### src/rtl/pkt_deser_pkg.sv
// Shared definitions for the pkt_deser serial packet receiver: default width and FSM encoding.
package pkt_deser_pkg;

  localparam int unsigned PKT_W_DEF = 64;

  typedef enum logic [1:0] {
    ST_IDLE  = 2'd0,
    ST_SHIFT = 2'd1,
    ST_PAR   = 2'd2
  } state_e;

endpackage

### src/rtl/pkt_deser_if.sv
// Packet receiver bus: serial input, start/ack controls and the published word with status.
interface pkt_deser_if
  import pkt_deser_pkg::*;
#(
  parameter int unsigned PKT_W = PKT_W_DEF
);

  logic             pkt_start;
  logic             din;
  logic             pkt_ack;
  logic [PKT_W-1:0] dout;
  logic             pkt_vld;
  logic             busy;
  logic             ovr;
  logic             par_err;

  // Link/consumer side
  modport master (
    output pkt_start, din, pkt_ack,
    input  dout, pkt_vld, busy, ovr, par_err
  );

  // Receiver side
  modport slave (
    input  pkt_start, din, pkt_ack,
    output dout, pkt_vld, busy, ovr, par_err
  );

endinterface

### src/rtl/pkt_deser.sv
// Serial-to-parallel packet receiver: MSB-first capture of PKT_W bits, valid/ack publish.
// Optional trailing even-parity bit and par_err output when PKT_PARITY_EN is defined.
module pkt_deser
  import pkt_deser_pkg::*;
#(
  parameter int unsigned PKT_W = PKT_W_DEF
)(
  input  logic       clk,
  input  logic       rst,
  pkt_deser_if.slave bus
);

  localparam int unsigned CNT_W = $clog2(PKT_W + 1);

  state_e           state_q, state_d;
  logic [CNT_W-1:0] cnt_q, cnt_d;
  logic [PKT_W-1:0] shreg_q, shreg_d;
  logic [PKT_W-1:0] dout_q, dout_d;
  logic             vld_q, vld_d;
  logic             busy_q, busy_d;
  logic             ovr_q, ovr_d;
  logic             commit;
  logic [PKT_W-1:0] word;
`ifdef PKT_PARITY_EN
  logic             par_err_q, par_err_d;
`endif

  always_comb begin
    state_d = state_q;
    cnt_d   = cnt_q;
    shreg_d = shreg_q;
    dout_d  = dout_q;
    vld_d   = vld_q;
    ovr_d   = ovr_q;
    commit  = 1'b0;
    word    = shreg_q;
`ifdef PKT_PARITY_EN
    par_err_d = par_err_q;
`endif

    case (state_q)
      ST_IDLE: ;
      ST_SHIFT: begin
        shreg_d = {shreg_q[PKT_W-2:0], bus.din};
        cnt_d   = cnt_q + CNT_W'(1);
        if (cnt_q == CNT_W'(PKT_W - 1)) begin
`ifdef PKT_PARITY_EN
          state_d = ST_PAR;
`else
          state_d = ST_IDLE;
          commit  = 1'b1;
          word    = shreg_d;
`endif
        end
      end
`ifdef PKT_PARITY_EN
      ST_PAR: begin
        state_d   = ST_IDLE;
        commit    = 1'b1;
        word      = shreg_q;
        par_err_d = ^{shreg_q, bus.din};
      end
`endif
      default: state_d = ST_IDLE;
    endcase

    // A start pulse always (re)arms capture; on the commit edge it chains back-to-back.
    if (bus.pkt_start) begin
      state_d = ST_SHIFT;
      cnt_d   = '0;
    end

    if (commit) begin
      dout_d = word;
      vld_d  = 1'b1;
      if (vld_q && !bus.pkt_ack) ovr_d = 1'b1;
    end else if (vld_q && bus.pkt_ack) begin
      vld_d = 1'b0;
      ovr_d = 1'b0;
    end

    busy_d = (state_d != ST_IDLE);
  end

  always_ff @(posedge clk or posedge rst) begin
    if (rst) begin
      state_q <= ST_IDLE;
      cnt_q   <= '0;
      shreg_q <= '0;
      dout_q  <= '0;
      vld_q   <= 1'b0;
      busy_q  <= 1'b0;
      ovr_q   <= 1'b0;
    end else begin
      state_q <= state_d;
      cnt_q   <= cnt_d;
      shreg_q <= shreg_d;
      dout_q  <= dout_d;
      vld_q   <= vld_d;
      busy_q  <= busy_d;
      ovr_q   <= ovr_d;
    end
  end

`ifdef PKT_PARITY_EN
  always_ff @(posedge clk or posedge rst) begin
    if (rst) par_err_q <= 1'b0;
    else     par_err_q <= par_err_d;
  end
  assign bus.par_err = par_err_q;
`else
  assign bus.par_err = 1'b0;
`endif

  assign bus.dout    = dout_q;
  assign bus.pkt_vld = vld_q;
  assign bus.busy    = busy_q;
  assign bus.ovr     = ovr_q;

endmodule

### src/flat_wrapper.sv
// flat-port wrapper written by rule: the top's interface ports become plain ports
module pkt_deser_flat import pkt_deser_pkg::*;
#(
  parameter int unsigned PKT_W = PKT_W_DEF
)
  (clk, rst, bus_pkt_start, bus_din, bus_pkt_ack, bus_dout, bus_pkt_vld, bus_busy, bus_ovr, bus_par_err);
  pkt_deser_if #(.PKT_W(PKT_W)) bus_i ();
  input  logic clk;
  input  logic rst;
  input wire logic [$bits(bus_i.pkt_start)-1:0] bus_pkt_start;
  input wire logic [$bits(bus_i.din)-1:0] bus_din;
  input wire logic [$bits(bus_i.pkt_ack)-1:0] bus_pkt_ack;
  output wire logic [$bits(bus_i.dout)-1:0] bus_dout;
  output wire logic [$bits(bus_i.pkt_vld)-1:0] bus_pkt_vld;
  output wire logic [$bits(bus_i.busy)-1:0] bus_busy;
  output wire logic [$bits(bus_i.ovr)-1:0] bus_ovr;
  output wire logic [$bits(bus_i.par_err)-1:0] bus_par_err;
  assign bus_i.pkt_start = bus_pkt_start;
  assign bus_i.din = bus_din;
  assign bus_i.pkt_ack = bus_pkt_ack;
  assign bus_dout = bus_i.dout;
  assign bus_pkt_vld = bus_i.pkt_vld;
  assign bus_busy = bus_i.busy;
  assign bus_ovr = bus_i.ovr;
  assign bus_par_err = bus_i.par_err;
  pkt_deser #(.PKT_W(PKT_W)) u_core (.clk(clk), .rst(rst), .bus(bus_i));
endmodule
### config.mk
export PLATFORM = ihp-sg13g2
export DESIGN_NAME = pkt_deser_flat
export DESIGN_NICKNAME = d
export VERILOG_FILES = /design/src/rtl/pkt_deser_pkg.sv /design/src/rtl/pkt_deser_if.sv /design/src/rtl/pkt_deser.sv /design/src/flat_wrapper.sv
export SDC_FILE = /design/constraint.sdc
export NUM_CORES = 1
export LEC_CHECK = 0
export BUFFER_PORTS_ARGS = -buffer_cell sg13g2_buf_2
export CAP_MARGIN = 25
export CORE_MARGIN = 35
export CORE_UTILIZATION = 30
export CTS_BUF_LIST = sg13g2_buf_16
export DETAILED_ROUTE_END_ITERATION = 16
export GPL_ROUTABILITY_DRIVEN = 0
export PLACE_DENSITY = 0.58
export RECOVER_POWER = 25
export SYNTH_ARGS = -nofsm -noshare
export SYNTH_HDL_FRONTEND = slang
export SYNTH_SLANG_ARGS = --single-unit
### constraint.sdc
create_clock -name clk -period 4.3 [get_ports clk]
set_clock_uncertainty 0.2 [all_clocks]
set_input_delay 0.86 -clock clk [delete_from_list [all_inputs] [get_ports clk]]
set_output_delay 0.86 -clock clk [all_outputs]
set_load 0.05 [all_outputs]
==> qor.csv, run 1 <==
metric,value,unit
largest family of logic cells by synthesized area,multiplexers,
Avg WL per Cell,33.96,µm
number of pins with negative max-slew slack in the final report,0,
Least-Margin Pin Slew,0.2395,ns
proportion of synthesized chip area in sequential cells,68.46,%
share of cell area taken by muxes after synthesis,23.88,%
endpoint of the most critical register-to-register path,u_core.bus.dout[28],
Routed WL,16130,µm
maximum number of pins on one net before global-route repair,17,
final count of negative-setup-slack endpoints,0,
min cycle time layout,2.086,ns
layer carrying the most global-route usage,Metal2,
count of maximum capacitance violations,0,
number of different library cells in the post-synthesis netlist,21,
number of cells on the worst hold path,1,
Skew-Pair Late Insertion Delay,0.28,ns
Mapped Avg Cell Area,30.44,µm²
Finished Cell Area,12630,µm²
hold slack,0.1111,ns
via count of the first global-routing pass,3298,
worst slew slack as a fraction of its limit,90.45,%
clock-pin slew reported for the worst setup and hold paths after clock tree synthesis,0.02,ns
PnR Total Power,3.991,mW
DIE WIDTH,250.8,µm
antenna-violating nets left,0,
wire length of the first global-routing pass,24400,µm
hold wc startpoint,u_core.bus.dout[48],
DP Wirelength,11870,µm
share of the synthesized netlist area taken by xor and xnor gates,0.5923,%
Startpoint Class,input port,
relative area change from synthesis to final layout,28.87,%
Metal4 capacity usage during global routing,0,%
maximum buffer depth of the clock tree,3,
smallest setup slack after layout,2.214,ns
TritonCTS clock tree,built,
Worst Path Arrival,1.98,ns
vias per inst,5.998,
overall global routing resource usage,3.496,%
result of the run,finished with violations,
net switching fraction of the power,14.54,%
post-cts repair resize count,0,
PwrDens,315.9,nW/µm²
CP Data Required Time,4.20,ns
TritonCTS Buffers,49,
area used by sequential logic in the layout,6711,µm²
upper clock frequency limit,0.4793,GHz
register-to-register setup slack,2.32,ns
cell total after placement,417,
pins over their fanout limit,1,
P_int,3.410,mW
Metal2 usage in global routing,8.180,%
grt total ovfl,0,
root buffer selected by CTS,sg13g2_buf_16,
Worst IR Drop VDD,3.912,mV
area of the core,32060,µm²
final core utilization,39.40,%
count of boundary I/O pins,73,
Post-Synthesis Cell Area,9803,µm²
critical path class,in2async,
"Warnings, synthesis",1,
number of cells in the finished layout apart from fillers,475,
Detailed Route Iter0 Violations,107,
simple-gate share of the synthesized area,2.351,%
worst hold path class,reg2reg,
Leak Pwr,1333,nW
total area of multi-input combinational cells,2676,µm²
H-tree Lvls,5,
total clock sinks,137,
sequential share of power,43.9,%
compound-gate portion of the synthesized area,0.4812,%
number of cells traversed by the worst register-to-register path,6,
final net count,473,
Setup TNS,0,ns
total of hold buffers inserted after clock tree synthesis,0,
Metal3 routing resource usage after global routing,6.008,%
count of mapped cells out of synthesis,322,
number of buffers inserted by port buffering,71,
post-route fraction of the period consumed by the critical path,48.52,%
final hold violation count,0,
total DRC errors in the routed layout,0,
Min-Delay Endpoint,u_core.bus.dout[48],
ant diodes,0,
largest fanout on the critical path,8,
unrepaired setup endpoints after global routing,no,
placed standard-cell area,10370,µm²
startpoint of the lowest-slack register-to-register path,u_core.state_q[0],
type of destination of the critical path,asynchronous set/reset pin,
net switching component of the power,0.5804,mW
fill cell count,1859,
Gate power share,1.0,%
net count after synthesis,327,
Die Ht,250.8,µm
fraction of final layout cells sized beyond drive strength 1,24.63,%
portion of total power attributed to the clock network,55.0,%
violated checks,fanout limit,
overall die area,62890,µm²
post-place setup slack,1.878,ns
Pre-antenna DRT Iters,4,
initial cell density of the core,30.57,%
row count,47,
via count,2849,
post-CTS setup-driven buffer insertion count,0,
num tapcells,0,
antenna violations before repair,0,
"FF+latch count, synth",137,
==> worst max-delay path by stage <==
stage | start | to | slack, ns | cells past startpoint
2_1_floorplan | rst | u_core.bus.dout[0] | 0.69 | 1
6_report | rst | u_core.shreg_q[14] | 2.21 | 6
3_3_place_gp | rst | u_core.shreg_q[14] | 1.97 | 6
3_5_place_dp | rst | u_core.bus.dout[18] | 1.88 | 6
4_1_cts | rst | u_core.shreg_q[17] | 2.17 | 6
5_1_grt | rst | u_core.bus.dout[10] | 2.09 | 6
==> cells in the mapped netlist <==
| library cell | n | area, µm² |
|---|---|---|
| sg13g2_dfrbpq_1 | 137 | 6711 |
| sg13g2_mux2_1 | 129 | 2341 |
| sg13g2_buf_1 | 9 | 65.32 |
| sg13g2_nor2_1 | 6 | 43.55 |
| sg13g2_buf_16 | 5 | 226.8 |
| sg13g2_nand3_1 | 5 | 45.36 |
| sg13g2_nand4_1 | 4 | 43.55 |
| sg13g2_nor2b_1 | 4 | 36.29 |
| sg13g2_a21o_1 | 3 | 38.10 |
| sg13g2_buf_8 | 3 | 70.76 |
| sg13g2_inv_1 | 3 | 16.33 |
| sg13g2_xor2_1 | 3 | 43.55 |
| sg13g2_and2_1 | 2 | 18.14 |
| sg13g2_buf_4 | 2 | 29.03 |
| sg13g2_a21oi_1 | 1 | 9.072 |
| sg13g2_and3_2 | 1 | 12.70 |
| sg13g2_and4_1 | 1 | 14.52 |
| sg13g2_nand2_1 | 1 | 7.258 |
| sg13g2_or2_1 | 1 | 9.072 |
| sg13g2_tielo | 1 | 7.258 |
| sg13g2_xnor2_1 | 1 | 14.52 |
==> power groups by stage <==
stage	clock network (mW)	registers, mW	logic, mW
floorplan	0	1.77	0.0303
global placement	0	1.76	0.0401
detailed placement	0	1.77	0.0410
CTS	2.22	1.75	0.0417
global route	2.28	1.76	0.0455
finish	2.20	1.75	0.0407
==> cells in the final DEF, fill, tap and decap left out, drive strengths merged, types with 2 or more instances in the layout <==
| cell type | netlist | layout |
|---|---|---|
| and2 | 2 | 2 |
| mux2 | 129 | 129 |
| nand3 | 5 | 5 |
| nor2b | 4 | 4 |
| nor2 | 6 | 6 |
| xor2 | 3 | 3 |
| dfrbpq | 137 | 137 |
| a21o | 3 | 3 |
| inv | 3 | 12 |
| nand4 | 4 | 4 |
| buf | 19 | 163 |
==> flip-flops by register name (all words and copies together) (netlist names) <==
register and cells:
u_core.bus.dout 64, u_core.bus.ovr 1, u_core.bus.pkt_vld 1, u_core.cnt_q 7
u_core.shreg_q 63, u_core.state_q 1
==> cell type report <==
type | count | area share (%)
Timing Repair Buffer | 114 | 7.525
Clock inverter | 9 | 0.3878
Multi-Input combinational cell | 162 | 21.18
Inverter | 3 | 0.1293
Tie cell | 1 | 0.05745
Clock buffer | 49 | 17.59
Sequential cell | 137 | 53.12
==> metal layers <==
metal / wire, µm / share of wire [%]
Metal2: 8681 / 54
Metal5: 0 / 0
Metal3: 7435 / 46
Metal4: 11 / 0.068
==> logic make-up after synthesis <==
kind of cell | count (synthesis)
xor+xnor | 4
mux | 129
flops | 137
buf+inv | 22
simple gates | 25
compound gates | 4
other cells | 1
==> worst max-delay path: stages <==
cell and delay [ns]:
sg13g2_buf_2 0.06, sg13g2_inv_1 0.11, sg13g2_buf_1 0.24, sg13g2_buf_1 0.23
sg13g2_buf_1 0.23, sg13g2_buf_1 0.26
Note: power is estimated with default switching activity, not from simulation.
==> run 2: changes to the inputs <==
==> constraint.sdc (replaced) <==
create_clock -name clk -period 1.95 [get_ports clk]
set_clock_uncertainty 0.2 [all_clocks]
set_input_delay 0.39 -clock clk [delete_from_list [all_inputs] [get_ports clk]]
set_output_delay 0.39 -clock clk [all_outputs]
set_load 0.05 [all_outputs]
==> qor.csv, run 2 (same netlist as run 1, synthesis figures left out) <==
metric,value,unit
result of the run,finished with violations,
violated checks,fanout limit,
pins over their fanout limit,1,
worst slew slack as a fraction of its limit,90.71,%
overall die area,62890,µm²
number of pins with negative max-slew slack in the final report,0,
worst hold path class,in2reg,
endpoint of the most critical register-to-register path,u_core.bus.dout[24],
placed standard-cell area,10460,µm²
sequential share of power,44.0,%
post-CTS setup-driven buffer insertion count,0,
overall global routing resource usage,3.606,%
via count,2825,
fill cell count,1859,
unrepaired setup endpoints after global routing,no,
Skew-Pair Late Insertion Delay,0.29,ns
hold wc startpoint,bus_pkt_start,
Leak Pwr,1332,nW
vias per inst,5.873,
number of cells traversed by the worst register-to-register path,4,
DIE WIDTH,250.8,µm
highest-count cells in the layout ignoring fill and taps,"sg13g2_dfrbpq_1, sg13g2_mux2_1, sg13g2_buf_2",
register-to-register setup slack,0.37,ns
final count of negative-setup-slack endpoints,0,
maximum buffer depth of the clock tree,3,
total of hold buffers inserted after clock tree synthesis,0,
number of buffers inserted by port buffering,71,
hold slack,0.04464,ns
area used by sequential logic in the layout,6711,µm²
antenna-violating nets left,0,
Avg WL per Cell,34.01,µm
post-route fraction of the period consumed by the critical path,80.98,%
flip-flop count of the largest register after layout,64,
via count of the first global-routing pass,3270,
upper clock frequency limit,0.6333,GHz
Startpoint Class,register,
Setup TNS,0,ns
initial cell density of the core,30.57,%
count of maximum capacitance violations,0,
count of boundary I/O pins,73,
relative area change from synthesis to final layout,29.71,%
net switching component of the power,1.279,mW
Min-Delay Endpoint,u_core.cnt_q[4],
final hold violation count,0,
Worst Path Arrival,1.54,ns
final net count,479,
Worst IR Drop VDD,5.498,mV
area of the core,32060,µm²
DP Wirelength,11990,µm
total clock sinks,137,
type of destination of the critical path,register,
number of cells on the worst hold path,2,
num tapcells,0,
root buffer selected by CTS,sg13g2_buf_16,
post-cts repair resize count,0,
PwrDens,692.1,nW/µm²
Pre-antenna DRT Iters,4,
TritonCTS clock tree,built,
H-tree Lvls,5,
ant diodes,0,
TritonCTS Buffers,49,
critical path class,reg2reg,
Gate power share,1.1,%
"most common cell after layout, fill and taps aside",sg13g2_dfrbpq_1,
portion of total power attributed to the clock network,55.0,%
largest fanout on the critical path,8,
row count,47,
Routed WL,16360,µm
total area of multi-input combinational cells,2676,µm²
Least-Margin Pin Slew,0.2328,ns
clock-pin slew reported for the worst setup and hold paths after clock tree synthesis,0.02,ns
wire length of the first global-routing pass,24880,µm
min cycle time layout,1.579,ns
total DRC errors in the routed layout,0,
Die Ht,250.8,µm
P_int,7.520,mW
grt total ovfl,0,
maximum number of pins on one net before global-route repair,17,
net switching fraction of the power,14.53,%
Detailed Route Iter0 Violations,96,
CP Data Required Time,1.91,ns
antenna violations before repair,0,
startpoint of the lowest-slack register-to-register path,u_core.state_q[0],
Finished Cell Area,12720,µm²
fraction of final layout cells sized beyond drive strength 1,26.61,%
==> run 2: worst max-delay path, cell delays in order, from the launching register on <==
cell and delay [ns]:
sg13g2_dfrbpq_1 0.26, sg13g2_and4_1 0.28, sg13g2_and3_2 0.27, sg13g2_buf_1 0.24, sg13g2_mux2_1 0.21
==> run 2: routing by layer <==
metal | share of wire (%) | up-vias | GRT usage, % | routed length (µm)
Metal1 | - | 1564 | - | -
Metal3 | 45 | 8 | 6.014 | 7420
Metal2 | 55 | 1253 | 8.669 | 8916
Metal5 | 0 | - | 0 | 0
Metal4 | 0.13 | 0 | 0 | 22
==> run 2: how the worst max path moves through the flow <==
| stage | from | to | slack (ns) | cells past startpoint |
|---|---|---|---|---|
| after detailed placement | u_core.state_q[0] | u_core.bus.dout[24] | 0.33 | 4 |
| final | u_core.state_q[0] | u_core.bus.dout[24] | 0.37 | 4 |
| after global routing | u_core.state_q[0] | u_core.bus.dout[62] | 0.27 | 5 |
| after floorplan | u_core.state_q[0] | u_core.bus.dout[10] | 0.43 | 7 |
| after CTS | u_core.state_q[0] | u_core.bus.dout[26] | 0.33 | 4 |
| after global placement | u_core.state_q[0] | u_core.bus.dout[22] | 0.41 | 4 |
==> run 2: area by class of cell <==
type | instances | share of cell area (%)
tie cells | 1 | 0.05708
flip-flops and latches | 137 | 52.78
clock inverters | 9 | 0.3853
repair buffers | 120 | 8.119
inverters | 3 | 0.1284
multi-input cells | 162 | 21.05
clock buffers | 49 | 17.48
==> run 2: power groups by stage <==
stage | logic (mW) | clock network, mW | registers (mW)
finish | 0.0930 | 4.84 | 3.87
global route | 0.105 | 5.04 | 3.87
CTS | 0.0972 | 4.90 | 3.87
detailed placement | 0.0962 | 0 | 3.89
global placement | 0.0942 | 0 | 3.89
floorplan | 0.0670 | 0 | 3.88
==> run 2: stage by stage <==
stage                     cells  utilization (%)  total power [mW]  setup WS (ns)
after floorplan             322                -             3.947         0.4284
after global placement      423            32.62             3.985         0.4068
after detailed placement    423            32.62             3.989         0.3339
after CTS                   481            39.71             8.862         0.3261
after global routing        481            39.66             9.016         0.2740
final                       481            39.66             8.801         0.3709
==> run 3: changes to the inputs <==
==> constraint.sdc (replaced) <==
create_clock -name clk -period 1.55 [get_ports clk]
set_clock_uncertainty 0.2 [all_clocks]
set_input_delay 0.31 -clock clk [delete_from_list [all_inputs] [get_ports clk]]
set_output_delay 0.31 -clock clk [all_outputs]
set_load 0.05 [all_outputs]
==> qor.csv, run 3 (same netlist as run 1, synthesis figures left out) <==
metric,value,unit
result of the run,finished with violations,
violated checks,fanout limit,
Least-Margin Pin Slew,0.2303,ns
row count,47,
PwrDens,869.2,nW/µm²
unrepaired setup endpoints after global routing,no,
vias per inst,5.866,
via count of the first global-routing pass,3284,
TritonCTS clock tree,built,
Detailed Route Iter0 Violations,123,
final core utilization,39.81,%
post-CTS setup-driven buffer insertion count,0,
overall global routing resource usage,3.587,%
wl on Metal2,8890,µm
root buffer selected by CTS,sg13g2_buf_16,
DP Wirelength,12160,µm
Avg WL per Cell,34.09,µm
Pre-antenna DRT Iters,4,
maximum buffer depth of the clock tree,3,
Setup TNS,0,ns
grt total ovfl,0,
Leak Pwr,1330,nW
area used by sequential logic in the layout,6711,µm²
number of pins with negative max-slew slack in the final report,0,
total clock sinks,137,
"most common cell after layout, fill and taps aside",sg13g2_dfrbpq_1,
highest routing layer actually used,Metal4,
DIE WIDTH,250.8,µm
highest-count cells in the layout ignoring fill and taps,"sg13g2_dfrbpq_1, sg13g2_mux2_1, sg13g2_buf_2",
routed wire length on Metal3,7628,µm
upper clock frequency limit,0.7144,GHz
largest fanout on the critical path,8,
final count of negative-setup-slack endpoints,0,
initial cell density of the core,30.57,%
Die Ht,250.8,µm
total area of multi-input combinational cells,2676,µm²
total DRC errors in the routed layout,0,
Routed WL,16530,µm
H-tree Lvls,5,
min cycle time layout,1.400,ns
Skew-Pair Late Insertion Delay,0.28,ns
CP Data Required Time,1.51,ns
flip-flop count of the largest register after layout,64,
fill cell count,1853,
final hold violation count,0,
maximum number of pins on one net before global-route repair,17,
area of the core,32060,µm²
wire length of the first global-routing pass,24910,µm
clock-pin slew reported for the worst setup and hold paths after clock tree synthesis,0.02,ns
register-to-register setup slack,0.15,ns
worst hold path class,in2reg,
fraction of final layout cells sized beyond drive strength 1,26.60,%
total of hold buffers inserted after clock tree synthesis,1,
Startpoint Class,register,
TritonCTS Buffers,49,
count of maximum capacitance violations,0,
final net count,483,
worst slew slack as a fraction of its limit,90.82,%
post-cts repair resize count,0,
via count,2845,
pins over their fanout limit,1,
type of destination of the critical path,register,
antenna violations before repair,0,
num tapcells,0,
antenna-violating nets left,0,
overall die area,62890,µm²
number of buffers inserted by port buffering,71,
count of boundary I/O pins,73,
Worst Path Arrival,1.36,ns
post-route fraction of the period consumed by the critical path,90.31,%
total length of routed Metal4 wires,13,µm
critical path class,reg2reg,
relative area change from synthesis to final layout,30.21,%
Worst IR Drop VDD,20.37,mV
ant diodes,0,
==> run 3: final timing paths <==
| kind | to | from | depth (start not counted) |
|---|---|---|---|
| max in group asynchronous | u_core.bus.dout[16] | rst | 4 |
| max | u_core.bus.dout[58] | u_core.cnt_q[0] | 5 |
| min | u_core.shreg_q[0] | bus_din | 2 |
| min reg2reg | u_core.bus.dout[8] | u_core.bus.dout[8] | 1 |
| max reg2reg | u_core.bus.dout[58] | u_core.cnt_q[0] | 5 |
| min in group asynchronous | u_core.cnt_q[4] | rst | 3 |
==> run 3: area by class of cell <==
cell class	count	area share (%)
inverters	3	0.1279
clock inverters	9	0.3838
multi-input cells	162	20.97
clock buffers	49	17.41
tie cells	1	0.05686
repair buffers	124	8.472
flip-flops and latches	137	52.58
==> run 3: worst max-delay path: stages, from the launching register on <==
cell and delay, ns:
sg13g2_dfrbpq_1 0.17, sg13g2_nor2b_1 0.21, sg13g2_and3_2 0.22, sg13g2_buf_8 0.09, sg13g2_buf_1 0.18, sg13g2_mux2_1 0.20
==> run 3: metrics by stage <==
| stage | std cells | cell area (µm²) | worst slack, ns | power [mW] | hold slack [ns] |
|---|---|---|---|---|---|
| 2_1_floorplan | 322 | 9809 | 0.02835 | 4.966 | 0.09881 |
| 3_3_place_gp | 426 | 10510 | 0.1813 | 5.016 | 0.1078 |
| 3_5_place_dp | 426 | 10510 | 0.1459 | 5.022 | 0.1092 |
| 4_1_cts | 485 | 12800 | 0.1446 | 11.18 | 0.002187 |
| 5_1_grt | 485 | 12760 | 0.05128 | 11.36 | 0.004692 |
| 6_report | 485 | 12760 | 0.1502 | 11.09 | 0.02724 |
==> run 3: routing by layer <==
layer,vias to the layer above,global-route usage (%)
Metal5,-,0
Metal4,0,0
Metal1,1574,-
Metal2,1264,8.600
Metal3,7,5.997
==> run 3: power breakdown <==
part	internal (mW)	total (mW)	switching (mW)
Clock	4.59	6.11	1.52
Combinational	0.0507	0.119	0.0684
Sequential	4.83	4.87	0.0412
Total	9.46	11.1	1.63
